## src/rtl/tt_um_kavya_fifo_if.sv

```systemverilog
// FIFO request/data bundle shared by producer, consumer and observers.
// Latency: none (wires only).
// Backpressure: full/empty flags; requests against them are dropped by the FIFO.
interface tt_um_kavya_fifo_if #(
    parameter int WIDTH = 4
);
    logic             wr_rq;
    logic             rd_rq;
    logic [WIDTH-1:0] wdata;
    logic [WIDTH-1:0] rdata;
    logic             full;
    logic             empty;
    logic             w_clk;
    logic             r_clk;

    // Producer/consumer side: drives requests, observes flags and clocks
    modport master (
        output wr_rq, rd_rq, wdata,
        input  rdata, full, empty, w_clk, r_clk
    );

    // FIFO side
    modport slave (
        input  wr_rq, rd_rq, wdata,
        output rdata, full, empty, w_clk, r_clk
    );
endinterface

```

## src/rtl/tt_um_kavya_fifo.sv

```systemverilog
// Single-clock circular FIFO with internal write (clk/2) and read (clk/4) tick divider.
// Latency: write stored at its tick edge; rdata registered at the read-tick edge.
// Backpressure: write while full and read while empty are silently dropped.
module tt_um_kavya_fifo #(
    parameter int WIDTH = 4,
    parameter int DEPTH = 8
) (
    input  logic                 clk_in,
    input  logic                 reset,
    tt_um_kavya_fifo_if.slave    bus
);
    localparam int AW = $clog2(DEPTH);
    localparam logic [AW:0] PTR_ONE = 1;

    logic [1:0]       cnt_q, cnt_d;
    logic [AW:0]      wptr_q, wptr_d;
    logic [AW:0]      rptr_q, rptr_d;
    logic [WIDTH-1:0] rdata_q, rdata_d;
    logic [WIDTH-1:0] mem_q [DEPTH];
    logic [WIDTH-1:0] mem_d [DEPTH];

    logic w_tick;
    logic r_tick;
    logic full;
    logic empty;
    logic do_wr;
    logic do_rd;

    // Ticks and flags all derive from pre-edge registered state, so a write and a
    // read landing on the same edge would each see the same full/empty view.
    always_comb begin
        w_tick = ~cnt_q[0];
        r_tick = (cnt_q == 2'b01);
        empty  = (wptr_q == rptr_q);
        full   = (wptr_q[AW-1:0] == rptr_q[AW-1:0]) && (wptr_q[AW] != rptr_q[AW]);
        do_wr  = w_tick && bus.wr_rq && !full;
        do_rd  = r_tick && bus.rd_rq && !empty;
    end

    // Next-state: divider, pointers, storage and read register
    always_comb begin
        cnt_d   = cnt_q + 2'd1;
        wptr_d  = wptr_q;
        rptr_d  = rptr_q;
        rdata_d = rdata_q;
        for (int i = 0; i < DEPTH; i++) begin
            mem_d[i] = mem_q[i];
        end
        if (do_wr) begin
            mem_d[wptr_q[AW-1:0]] = bus.wdata;
            wptr_d                = wptr_q + PTR_ONE;
        end
        if (do_rd) begin
            rdata_d = mem_q[rptr_q[AW-1:0]];
            rptr_d  = rptr_q + PTR_ONE;
        end
    end

    // State registers; synchronous reset wipes storage and overrides any tick
    always_ff @(posedge clk_in) begin
        if (reset) begin
            cnt_q   <= '0;
            wptr_q  <= '0;
            rptr_q  <= '0;
            rdata_q <= '0;
            for (int i = 0; i < DEPTH; i++) begin
                mem_q[i] <= '0;
            end
        end else begin
            cnt_q   <= cnt_d;
            wptr_q  <= wptr_d;
            rptr_q  <= rptr_d;
            rdata_q <= rdata_d;
            for (int i = 0; i < DEPTH; i++) begin
                mem_q[i] <= mem_d[i];
            end
        end
    end

    assign bus.rdata = rdata_q;
    assign bus.full  = full;
    assign bus.empty = empty;
    assign bus.w_clk = cnt_q[0];
    assign bus.r_clk = cnt_q[1];
endmodule

```

## src/flat_wrapper.sv

```systemverilog
// flat-port wrapper written by rule: the top's interface ports become plain ports
module tt_um_kavya_fifo_flat 
#(
    parameter int WIDTH = 4,
    parameter int DEPTH = 8
)
  (clk_in, reset, bus_wr_rq, bus_rd_rq, bus_wdata, bus_rdata, bus_full, bus_empty, bus_w_clk, bus_r_clk);
  tt_um_kavya_fifo_if #(.WIDTH(WIDTH)) bus_i ();
  input  logic clk_in;
  input  logic reset;
  input wire logic [$bits(bus_i.wr_rq)-1:0] bus_wr_rq;
  input wire logic [$bits(bus_i.rd_rq)-1:0] bus_rd_rq;
  input wire logic [$bits(bus_i.wdata)-1:0] bus_wdata;
  output wire logic [$bits(bus_i.rdata)-1:0] bus_rdata;
  output wire logic [$bits(bus_i.full)-1:0] bus_full;
  output wire logic [$bits(bus_i.empty)-1:0] bus_empty;
  output wire logic [$bits(bus_i.w_clk)-1:0] bus_w_clk;
  output wire logic [$bits(bus_i.r_clk)-1:0] bus_r_clk;
  assign bus_i.wr_rq = bus_wr_rq;
  assign bus_i.rd_rq = bus_rd_rq;
  assign bus_i.wdata = bus_wdata;
  assign bus_rdata = bus_i.rdata;
  assign bus_full = bus_i.full;
  assign bus_empty = bus_i.empty;
  assign bus_w_clk = bus_i.w_clk;
  assign bus_r_clk = bus_i.r_clk;
  tt_um_kavya_fifo #(.WIDTH(WIDTH), .DEPTH(DEPTH)) u_core (.clk_in(clk_in), .reset(reset), .bus(bus_i));
endmodule
```

## config.mk

```make
export PLATFORM = ihp-sg13g2
export DESIGN_NAME = tt_um_kavya_fifo_flat
export DESIGN_NICKNAME = d
export VERILOG_FILES = /design/src/rtl/tt_um_kavya_fifo_if.sv /design/src/rtl/tt_um_kavya_fifo.sv /design/src/flat_wrapper.sv
export SDC_FILE = /design/constraint.sdc
export NUM_CORES = 1
export LEC_CHECK = 0
export BUFFER_PORTS_ARGS = -buffer_cell sg13g2_buf_2
export CORE_MARGIN = 35
export CORE_UTILIZATION = 45
export DETAILED_ROUTE_END_ITERATION = 8
export GPL_TIMING_DRIVEN = 1
export SETUP_SLACK_MARGIN = 0.3
export SYNTH_ARGS = -nofsm -noshare
export SYNTH_HDL_FRONTEND = slang
export SYNTH_SLANG_ARGS = --single-unit
export TNS_END_PERCENT = 1
```

## constraint.sdc

```tcl
create_clock -name clk_in -period 2.21 [get_ports clk_in]
set_input_delay 0.221 -clock clk_in [delete_from_list [all_inputs] [get_ports clk_in]]
set_output_delay 0.221 -clock clk_in [all_outputs]
set_load 0.05 [all_outputs]
```

## After elaboration in Yosys (flattened, before gate mapping)

Memory sizes are Yosys's and may differ from the RTL's. A register that Yosys moved wholly into a read port is not among the register bits.
Cells that the tools add are included.

- Bits in latches: 0
- Memories: 1
- Output and inout port bits: 8
- Flip-flop bits (word level): 10
- Bits in read-only memories: 0
- Bits in writable memories: 32

- Reduce and logical (&&, ||, !) cells: 8
- Add/sub/neg operators: 3
- Magnitude comparators: 2
- Multiply operators: 0
- Eq/ne operators: 4
- Muxes and demuxes: 15
- Bitwise operators: 10
- Divide/modulo/power cells: 0
- Shift-type cells: 0

Memories:

| name | words | width | read ports | clocked after Yosys merged registers in | write ports | line | RTL |
|---|---|---|---|---|---|---|---|
| u_core.mem_q | 8 | 4 | 9 | 1 | 8 | tt_um_kavya_fifo.sv:19 | `logic [WIDTH-1:0] mem_q [DEPTH];` |

Operators with widths:

| operator | number |
|---|---|
| $mux 4 | 9 |
| $bwmux 32 | 1 |
| $mux 32 | 1 |
| $demux 4 s3 | 1 |
| $add 4x1->4 const B | 2 |
| $or 1x1->1 | 8 |
| $logic_and 1x1->1 | 6 |
| $eq 4x4->1 | 1 |
| $ge 4x4->1 const B | 1 |
| $lt 4x1->1 const B | 1 |
| $not 3->4 | 1 |
| $eq 3x3->1 | 1 |
| $mux 1 | 3 |
| $add 2x1->2 const B | 1 |
| $eq 2x1->1 const B | 1 |
| $logic_not 1->1 | 2 |
| $ne 1x1->1 | 1 |
| $not 1->1 | 1 |

## Logic depth before layout (Yosys ltp)

Gate-level depths: netlist of run 1.

- Depth in word-level cells: 8
- Mapped depth: 8

## Worst setup path after synthesis of run 1

No wires, ideal clock.

- Path type: register -> register
- Start: register u_core.rptr_q[2]
- End: memory u_core.mem_q[7][0]
- Clock period less this slack: 1.155 ns
- Setup slack: 1.055 ns
- Stages on the path, launching flop included: 9
- Data arrival time: 1.033 ns
- Cells stage by stage: dfrbpq_1 -> buf_8 -> xnor2_1 -> nand4_1 -> buf_4 -> inv_4 -> or3_1 -> buf_2 -> mux2_1

RTL lines:

| element | line | RTL |
|---|---|---|
| start, declared | tt_um_kavya_fifo.sv:17 | `logic [AW:0] rptr_q, rptr_d;` |
| start signal, assigned | tt_um_kavya_fifo.sv:72 | `rptr_q <= rptr_d;` |
| end, declared | tt_um_kavya_fifo.sv:19 |  |

## Worst setup path in the final report of run 1

- Start: register u_core.rptr_q[0]
- End: output bus_full

- Cells in the longest elaborated chain, start to end: 2

Ends and longest elaborated chain:

| element | line | RTL |
|---|---|---|
| $eq 3x3->1 | tt_um_kavya_fifo.sv:35 | `full = (wptr_q[AW-1:0] == rptr_q[AW-1:0]) && (wptr_q[AW] != rptr_q[AW]);` |
| $logic_and 1x1->1 | tt_um_kavya_fifo.sv:35 |  |
| end, declared | flat_wrapper.sv:15 | `output wire logic [$bits(bus_i.full)-1:0] bus_full;` |

No other way between the ends.

==> metrics.cfg, run 1 <==
[min_path]
type_of_the_tightest_min_delay_check = reg2reg
min-delay-start = u_core.bus.rdata[3]
hold_path_depth = 2
worst_hold_path_ep = u_core.bus.rdata[3]

[synthesis]
avgSynthCellArea_sq_um = 20.76
top_cell_type_by_total_area_after_synthesis = sg13g2_dfrbpq_1
synth_cells = 214
synth_largest_type_area_fraction_pct = 50.74
ys.warnings.count = 1
synth.yosys.seq_area_share_pct = 50.74
synthesis_stage_register_bit_count = 46
mappedNetlistArea_sq_um = 4442
post_synth_num_cell_types = 30
yosys-top-cells-area = sg13g2_dfrbpq_1, sg13g2_mux2_1, sg13g2_nor2b_1

[detailed_routing]
route.detailed.wl_per_inst_um = 25.83
drcViolationCount = 0
ant_nets = 0
detail_route.first_pass.iterations = 4
vias = 1633
finalWirelength_um = 7259
iteration_0_drc_count_of_the_detailed_router = 58
detail_route.vias_per_cell = 5.811

[timing]
slew_headroom_pct = 82.06
rsz0062_at_grt = no
fin_hold_ws_ns = 0.2847
timing.final.setup_violations = 0
fanout_violations = 0
fin_setup_tns_ns = 0
timing.final.max_slew_violations = 0
timing.clock.skew_ns = 0.006404
hold_violations = 0
worstMarginPinSlew_ns = 0.4498
final.period_utilization_pct = 75.44
final_period_minus_worst_setup_slack_ns = 1.667
postLayoutSetupSlackWorst_ns = 0.5428
timing.fmax_ghz = 0.5998

[power]
power.ir.vdd_worst_uv = 2859
power.density_cell_area_nw_per_um2 = 321.8
p_leak_nw = 290.4
finalPower_mw = 1.603

[worst_setup_path]
slowest_stage = sg13g2_nand4_1
regToRegSetupSlack_ns = 0.62
timing.critical_path.cells = xnor2_1, nand4_1, inv_4, buf_2
crit_path_end_kind = output pin
timing.critical_path.from_type = register
critical_path.max_fanout = 8
worst_path_dominant_cell_family = simple AND/OR/NAND/NOR gates
critical_path.reg2reg.startpoint = u_core.rptr_q[0]
arrival_ns = 1.45
delay_of_the_slowest_critical_path_stage_ns = 0.42
r2r_cells = 5
timing.rr.end = u_core.mem_q[7][3]
critPathBufInv = 2
worst-endpoint-required_ns = 1.99
crit_type = reg2out

[die]
fp.dieH_um = 169.4
floorplan.die_area_sq_um = 28680
core_region_area_sq_um = 9344
io_pins = 16
initial_core_util_pct = 47.53
std_cell_rows = 25
die-width_um = 169.4
tap-cell-count = 0

[global_route]
groute.usage.overall_pct = 3.580
grt_first_pass_wirelength_um = 11420
first_global_vias = 1703
grt_start_max_net_pins = 9
antenna_violations_before_repair = 0
globalRoute.totalOverflow = 0

[clocking]
clkLatencyLatePin_ns = 0.23
cts-hold-fix-buffers = 0
ctsResizeCount = 0
htree_num_levels = 3
cts_num_sinks = 46
path_clk_slew_ns = 0.04
cts_root_buffer = sg13g2_buf_4
post_cts.repair.setup_buffers = 0
cts_buffers = 9
clk_path_buf_depth = 2
tritoncts = done

[placed_design]
dp_slack_ns = 0.6506
placement.cell_area_sq_um = 4839
place.port_buffers = 15
post-dp-hpwl_um = 5589
dpl.cell_count = 270
gp_routability_congestion = 0.4711

[layout]
n_antenna_cell = 0
layout.cell_area.non_filler_sq_um = 4981
layout-area-overhead-vs-synth_pct = 12.13
final_layout_size_suffix_gt1_share_pct = 9.964
design.final.nets = 289
final_util_pct = 53.30
final-instance-count-excl-fill = 281

[status]
outcome = finished, final reports clean

[job]
timing.max_cap.violations = 0

[cells by family after synthesis]
| logic type | synth area share [%] |
|---|---|
| and+or+nand+nor | 17.24 |
| muxes | 23.20 |
| DFF | 50.74 |
| buffers and inverters | 4.167 |
| AOI/OAI and AO/OA | 2.533 |
| xor gates and xnor gates | 1.961 |
| other | 0.1634 |
[cells in the mapped netlist]
cell type	n
sg13g2_dfrbpq_1	46
sg13g2_nor2b_1	41
sg13g2_mux2_1	40
sg13g2_nor3_1	11
sg13g2_buf_1	9
sg13g2_a21oi_1	8
sg13g2_mux4_1	8
sg13g2_nor2_1	8
sg13g2_xnor2_1	5
sg13g2_inv_1	4
sg13g2_nand3_1	4
sg13g2_nand3b_1	4
sg13g2_buf_2	3
sg13g2_nand4_1	3
sg13g2_o21ai_1	3
sg13g2_buf_4	2
sg13g2_nor4_2	2
sg13g2_a21o_1	1
sg13g2_and2_1	1
sg13g2_and4_1	1
sg13g2_buf_8	1
sg13g2_inv_2	1
sg13g2_inv_4	1
sg13g2_nand2_1	1
sg13g2_nand2b_1	1
sg13g2_nor4_1	1
sg13g2_or2_1	1
sg13g2_or3_1	1
sg13g2_tiehi	1
sg13g2_xor2_1	1
[per-layer routing]
| layer | wire length [um] | track usage, % | share of wire [%] |
|---|---|---|---|
| Metal3 | 3259 | 5.751 | 45 |
| Metal4 | 71 | 0 | 0.98 |
| Metal5 | 0 | 0 | 0 |
| Metal2 | 3927 | 8.889 | 54 |
[worst max-delay path by stage]
stage	start	to	slack, ns	depth (start not counted)
2_1_floorplan	u_core.rptr_q[2]	u_core.mem_q[7][0]	1.05	8
3_3_place_gp	u_core.rptr_q[0]	u_core.mem_q[7][2]	0.66	5
3_5_place_dp	u_core.rptr_q[0]	u_core.mem_q[7][3]	0.65	5
4_1_cts	u_core.rptr_q[0]	bus_full	0.54	4
5_1_grt	u_core.rptr_q[0]	bus_full	0.44	4
6_report	u_core.rptr_q[0]	bus_full	0.54	4
[layout make-up]
class | count | area, sq um
clock buffer | 9 | 130.6
multi-input combinational | 146 | 1996
clock inverter | 2 | 10.89
fill | 529 | 4364
sequential | 46 | 2253
timing repair buffer | 26 | 215.9
tie | 46 | 333.8
inverter | 6 | 39.92
[worst register-to-register path: stages, from the launching register on]
cell and delay, ns:
sg13g2_dfrbpq_1 0.34, sg13g2_xnor2_1 0.16, sg13g2_nand4_1 0.42, sg13g2_inv_4 0.12, sg13g2_or3_1 0.23, sg13g2_mux2_1 0.21
[cell usage in the layout, fill, tap and decap left out, types with 5 or more instances in the layout]
cell             instances
sg13g2_dfrbpq_1         46
sg13g2_tiehi            46
sg13g2_nor2b_1          41
sg13g2_mux2_1           40
sg13g2_buf_2            15
sg13g2_nor3_1           11
sg13g2_buf_1            11
sg13g2_buf_4             9
sg13g2_nor2_1            8
sg13g2_mux4_1            8
sg13g2_a21oi_1           8
sg13g2_inv_1             6
sg13g2_xnor2_1           5
[sequential cells by signal (all words and copies together) (netlist names)]
name              cells
u_core.mem_q         32
u_core.bus.rdata      4
u_core.cnt_q          2
u_core.rptr_q         4
u_core.wptr_q         4
[power breakdown]
| group | switching [mW] | internal, mW |
|---|---|---|
| Clock | 0.182 | 0.152 |
| Sequential | 0.0107 | 1.14 |
| Combinational | 0.0681 | 0.0459 |
| Total | 0.261 | 1.34 |
Note: power is estimated with default switching activity, not from simulation.
==> inputs of run 2 (changes only) <==
==> constraint.sdc (replaced) <==
create_clock -name clk_in -period 1.57 [get_ports clk_in]
set_input_delay 0.157 -clock clk_in [delete_from_list [all_inputs] [get_ports clk_in]]
set_output_delay 0.157 -clock clk_in [all_outputs]
set_load 0.05 [all_outputs]
==> run 2 against run 1 <==
Effect of this change: count of clock-buffer cells in the layout did not move; critical path depth increased by 1; power is 41% higher; non-clock buffer count grew 6; first-iteration DRC count is 10% higher; combinational power grew 45%; final cell count rose by 2.1%; cell area up 1.5%; die area is the same; sequential share of layout area decreased by 0.56 points; via count shrank 0.24%; largest cell class unchanged.
==> metrics.cfg, run 2 (synthesized netlist as in run 1, its figures left out) <==
[detailed_routing]
vias = 1629  ; -0.24%
detail_route.first_pass.iterations = 4  ; unchanged
finalWirelength_um = 7352  ; +1.3%
detail_route.vias_per_cell = 5.676  ; -2.3%
drcViolationCount = 0  ; unchanged
ant_nets = 0  ; unchanged
route.detailed.wl_per_inst_um = 25.62  ; -0.84%
iteration_0_drc_count_of_the_detailed_router = 64  ; +10%

[global_route]
groute.layer.metal4.usage_pct = 0  ; unchanged
first_global_vias = 1783  ; +4.7%
grt.busiest_layer = Metal2
grt_start_max_net_pins = 9  ; unchanged
antenna_violations_before_repair = 0  ; unchanged
grt_first_pass_wirelength_um = 11460  ; +0.32%
globalRoute.totalOverflow = 0  ; unchanged
grt_util_metal3_pct = 5.532  ; -0.22 points
groute.usage.overall_pct = 3.611  ; +0.031 points
grt_util_metal2_pct = 9.303  ; +0.41 points

[timing]
fin_hold_ws_ns = 0.1967  ; -0.08803 ns
timing.clock.skew_ns = 0.004127  ; -0.002276 ns
rsz0062_at_grt = yes
worstMarginPinSlew_ns = 0.4041  ; -0.04576 ns
slew_headroom_pct = 83.88  ; +1.8 points
final.period_utilization_pct = 80.97
timing.fmax_ghz = 0.7866
hold_violations = 0  ; unchanged
postLayoutSetupSlackWorst_ns = 0.2987  ; -0.2441 ns
fin_setup_tns_ns = 0  ; unchanged
fanout_violations = 0  ; unchanged
final_period_minus_worst_setup_slack_ns = 1.271
timing.final.max_slew_violations = 0  ; unchanged
timing.final.setup_violations = 0  ; unchanged

[die]
fp.dieH_um = 169.4  ; unchanged
die-width_um = 169.4  ; unchanged
tap-cell-count = 0  ; unchanged
floorplan.die_area_sq_um = 28680  ; unchanged
initial_core_util_pct = 47.53  ; unchanged
io_pins = 16  ; unchanged
std_cell_rows = 25  ; unchanged
core_region_area_sq_um = 9344  ; unchanged

[layout]
layout_common_cells = sg13g2_tiehi, sg13g2_dfrbpq_1, sg13g2_nor2b_1, sg13g2_mux2_1, sg13g2_buf_2
n_antenna_cell = 0  ; unchanged
mostFrequentLayoutCell = sg13g2_tiehi
fillers = 518  ; -2.1%
largest_reg_flops = 32  ; unchanged
layout-area-overhead-vs-synth_pct = 13.81
most_flop_heavy_register = u_core.mem_q
final_layout_size_suffix_gt1_share_pct = 11.85  ; +1.9 points
design.final.nets = 295  ; +2.1%

[clocking]
cts_num_sinks = 46  ; unchanged
cts-hold-fix-buffers = 0  ; unchanged
clkLatencyLatePin_ns = 0.23  ; about the same
htree_num_levels = 3  ; unchanged
clk_path_buf_depth = 2  ; unchanged
path_clk_slew_ns = 0.04  ; about the same
cts_root_buffer = sg13g2_buf_4
tritoncts = done
cts_buffers = 9  ; unchanged

[power]
power.density_cell_area_nw_per_um2 = 446.3  ; +39%
power.share.clock_pct = 20.8  ; about the same
power.ir.vdd_worst_uv = 3624  ; +27%
p_leak_nw = 288.2  ; -0.75%
share_comb_of_total_power_pct = 7.3  ; +0.2 points
net-switching-power_uw = 364.9  ; +40%
p_seq_share_pct = 71.9  ; about the same
p_int_mw = 1.891  ; +41%
power_switching_share_pct = 16.17  ; -0.081 points

[worst_setup_path]
arrival_ns = 1.11  ; -0.34 ns
crit_path_end_kind = output pin
critical_path.max_fanout = 7  ; -1
crit_type = reg2out
regToRegSetupSlack_ns = 0.31  ; -0.31 ns
timing.critical_path.from_type = register
worst-endpoint-required_ns = 1.41  ; -0.58 ns

[placed_design]
post-dp-hpwl_um = 5568  ; -0.37%
place.port_buffers = 15  ; unchanged
gp_routability_congestion = 0.4697  ; -0.30%
dp_slack_ns = 0.2402  ; -0.4104 ns

[status]
outcome = finished, final reports clean

[job]
timing.max_cap.violations = 0  ; unchanged

[min_path]
type_of_the_tightest_min_delay_check = in2reg

[run 2: cell types whose count changed in the layout (fill, tap and decap cells not counted), sizes merged]
cell,change
buf,+6
[run 2: stage by stage]
stage                     cell area [sq um]  utilization (%)  std cells  total power, mW
after global routing                   5055            54.10        287            2.336
after CTS                              5026            53.79        286            2.269
after detailed placement               4863            52.04        273            1.808
final                                  5055            54.10        287            2.256
after global placement                 4863            52.04        273            1.807
after floorplan                        4768                -        259            1.764
[run 2: timing repair]
item,CTS,global route
cloned,0,0
setup buffers,2,1
setup endpoints to repair,32,35
pin swaps,1,3
resized for setup,0,3
[run 2: final timing paths]
kind / start / endpoint / cells past startpoint
max: u_core.rptr_q[3] / bus_full / 5
min reg2reg: u_core.bus.rdata[3] / u_core.bus.rdata[3] / 2
max reg2reg: u_core.rptr_q[1] / u_core.mem_q[1][2] / 5
min: reset / u_core.mem_q[3][2] / 3
[run 2: area by class of cell]
cell class / count / area [sq um] / share of cell area [%]
clock buffer: 9 / 130.6 / 2.584
sequential: 46 / 2259 / 44.69
timing repair buffer: 32 / 284.9 / 5.635
inverter: 6 / 39.92 / 0.7897
clock inverter: 2 / 10.89 / 0.2154
multi-input combinational: 146 / 1996 / 39.48
tie: 46 / 333.8 / 6.604
[run 2: worst max-delay path, cell delays in order (launching register included)]
cell and delay (ns):
sg13g2_dfrbpq_1 0.23, sg13g2_xor2_1 0.14, sg13g2_nand4_1 0.12, sg13g2_buf_1 0.16
sg13g2_inv_4 0.07, sg13g2_buf_2 0.16
[run 2: per-layer routing]
metal / up-vias / wire (um)
Metal1: 888 / -
Metal2: 720 / 4019
Metal3: 21 / 3193
Metal4: 0 / 138
Metal5: - / 0
[run 2: power by group through the flow]
stage | registers (mW) | logic, mW | clock network [mW]
floorplan | 1.65 | 0.110 | 0
global placement | 1.64 | 0.164 | 0
detailed placement | 1.64 | 0.164 | 0
CTS | 1.62 | 0.165 | 0.481
global route | 1.62 | 0.182 | 0.531
finish | 1.62 | 0.165 | 0.468
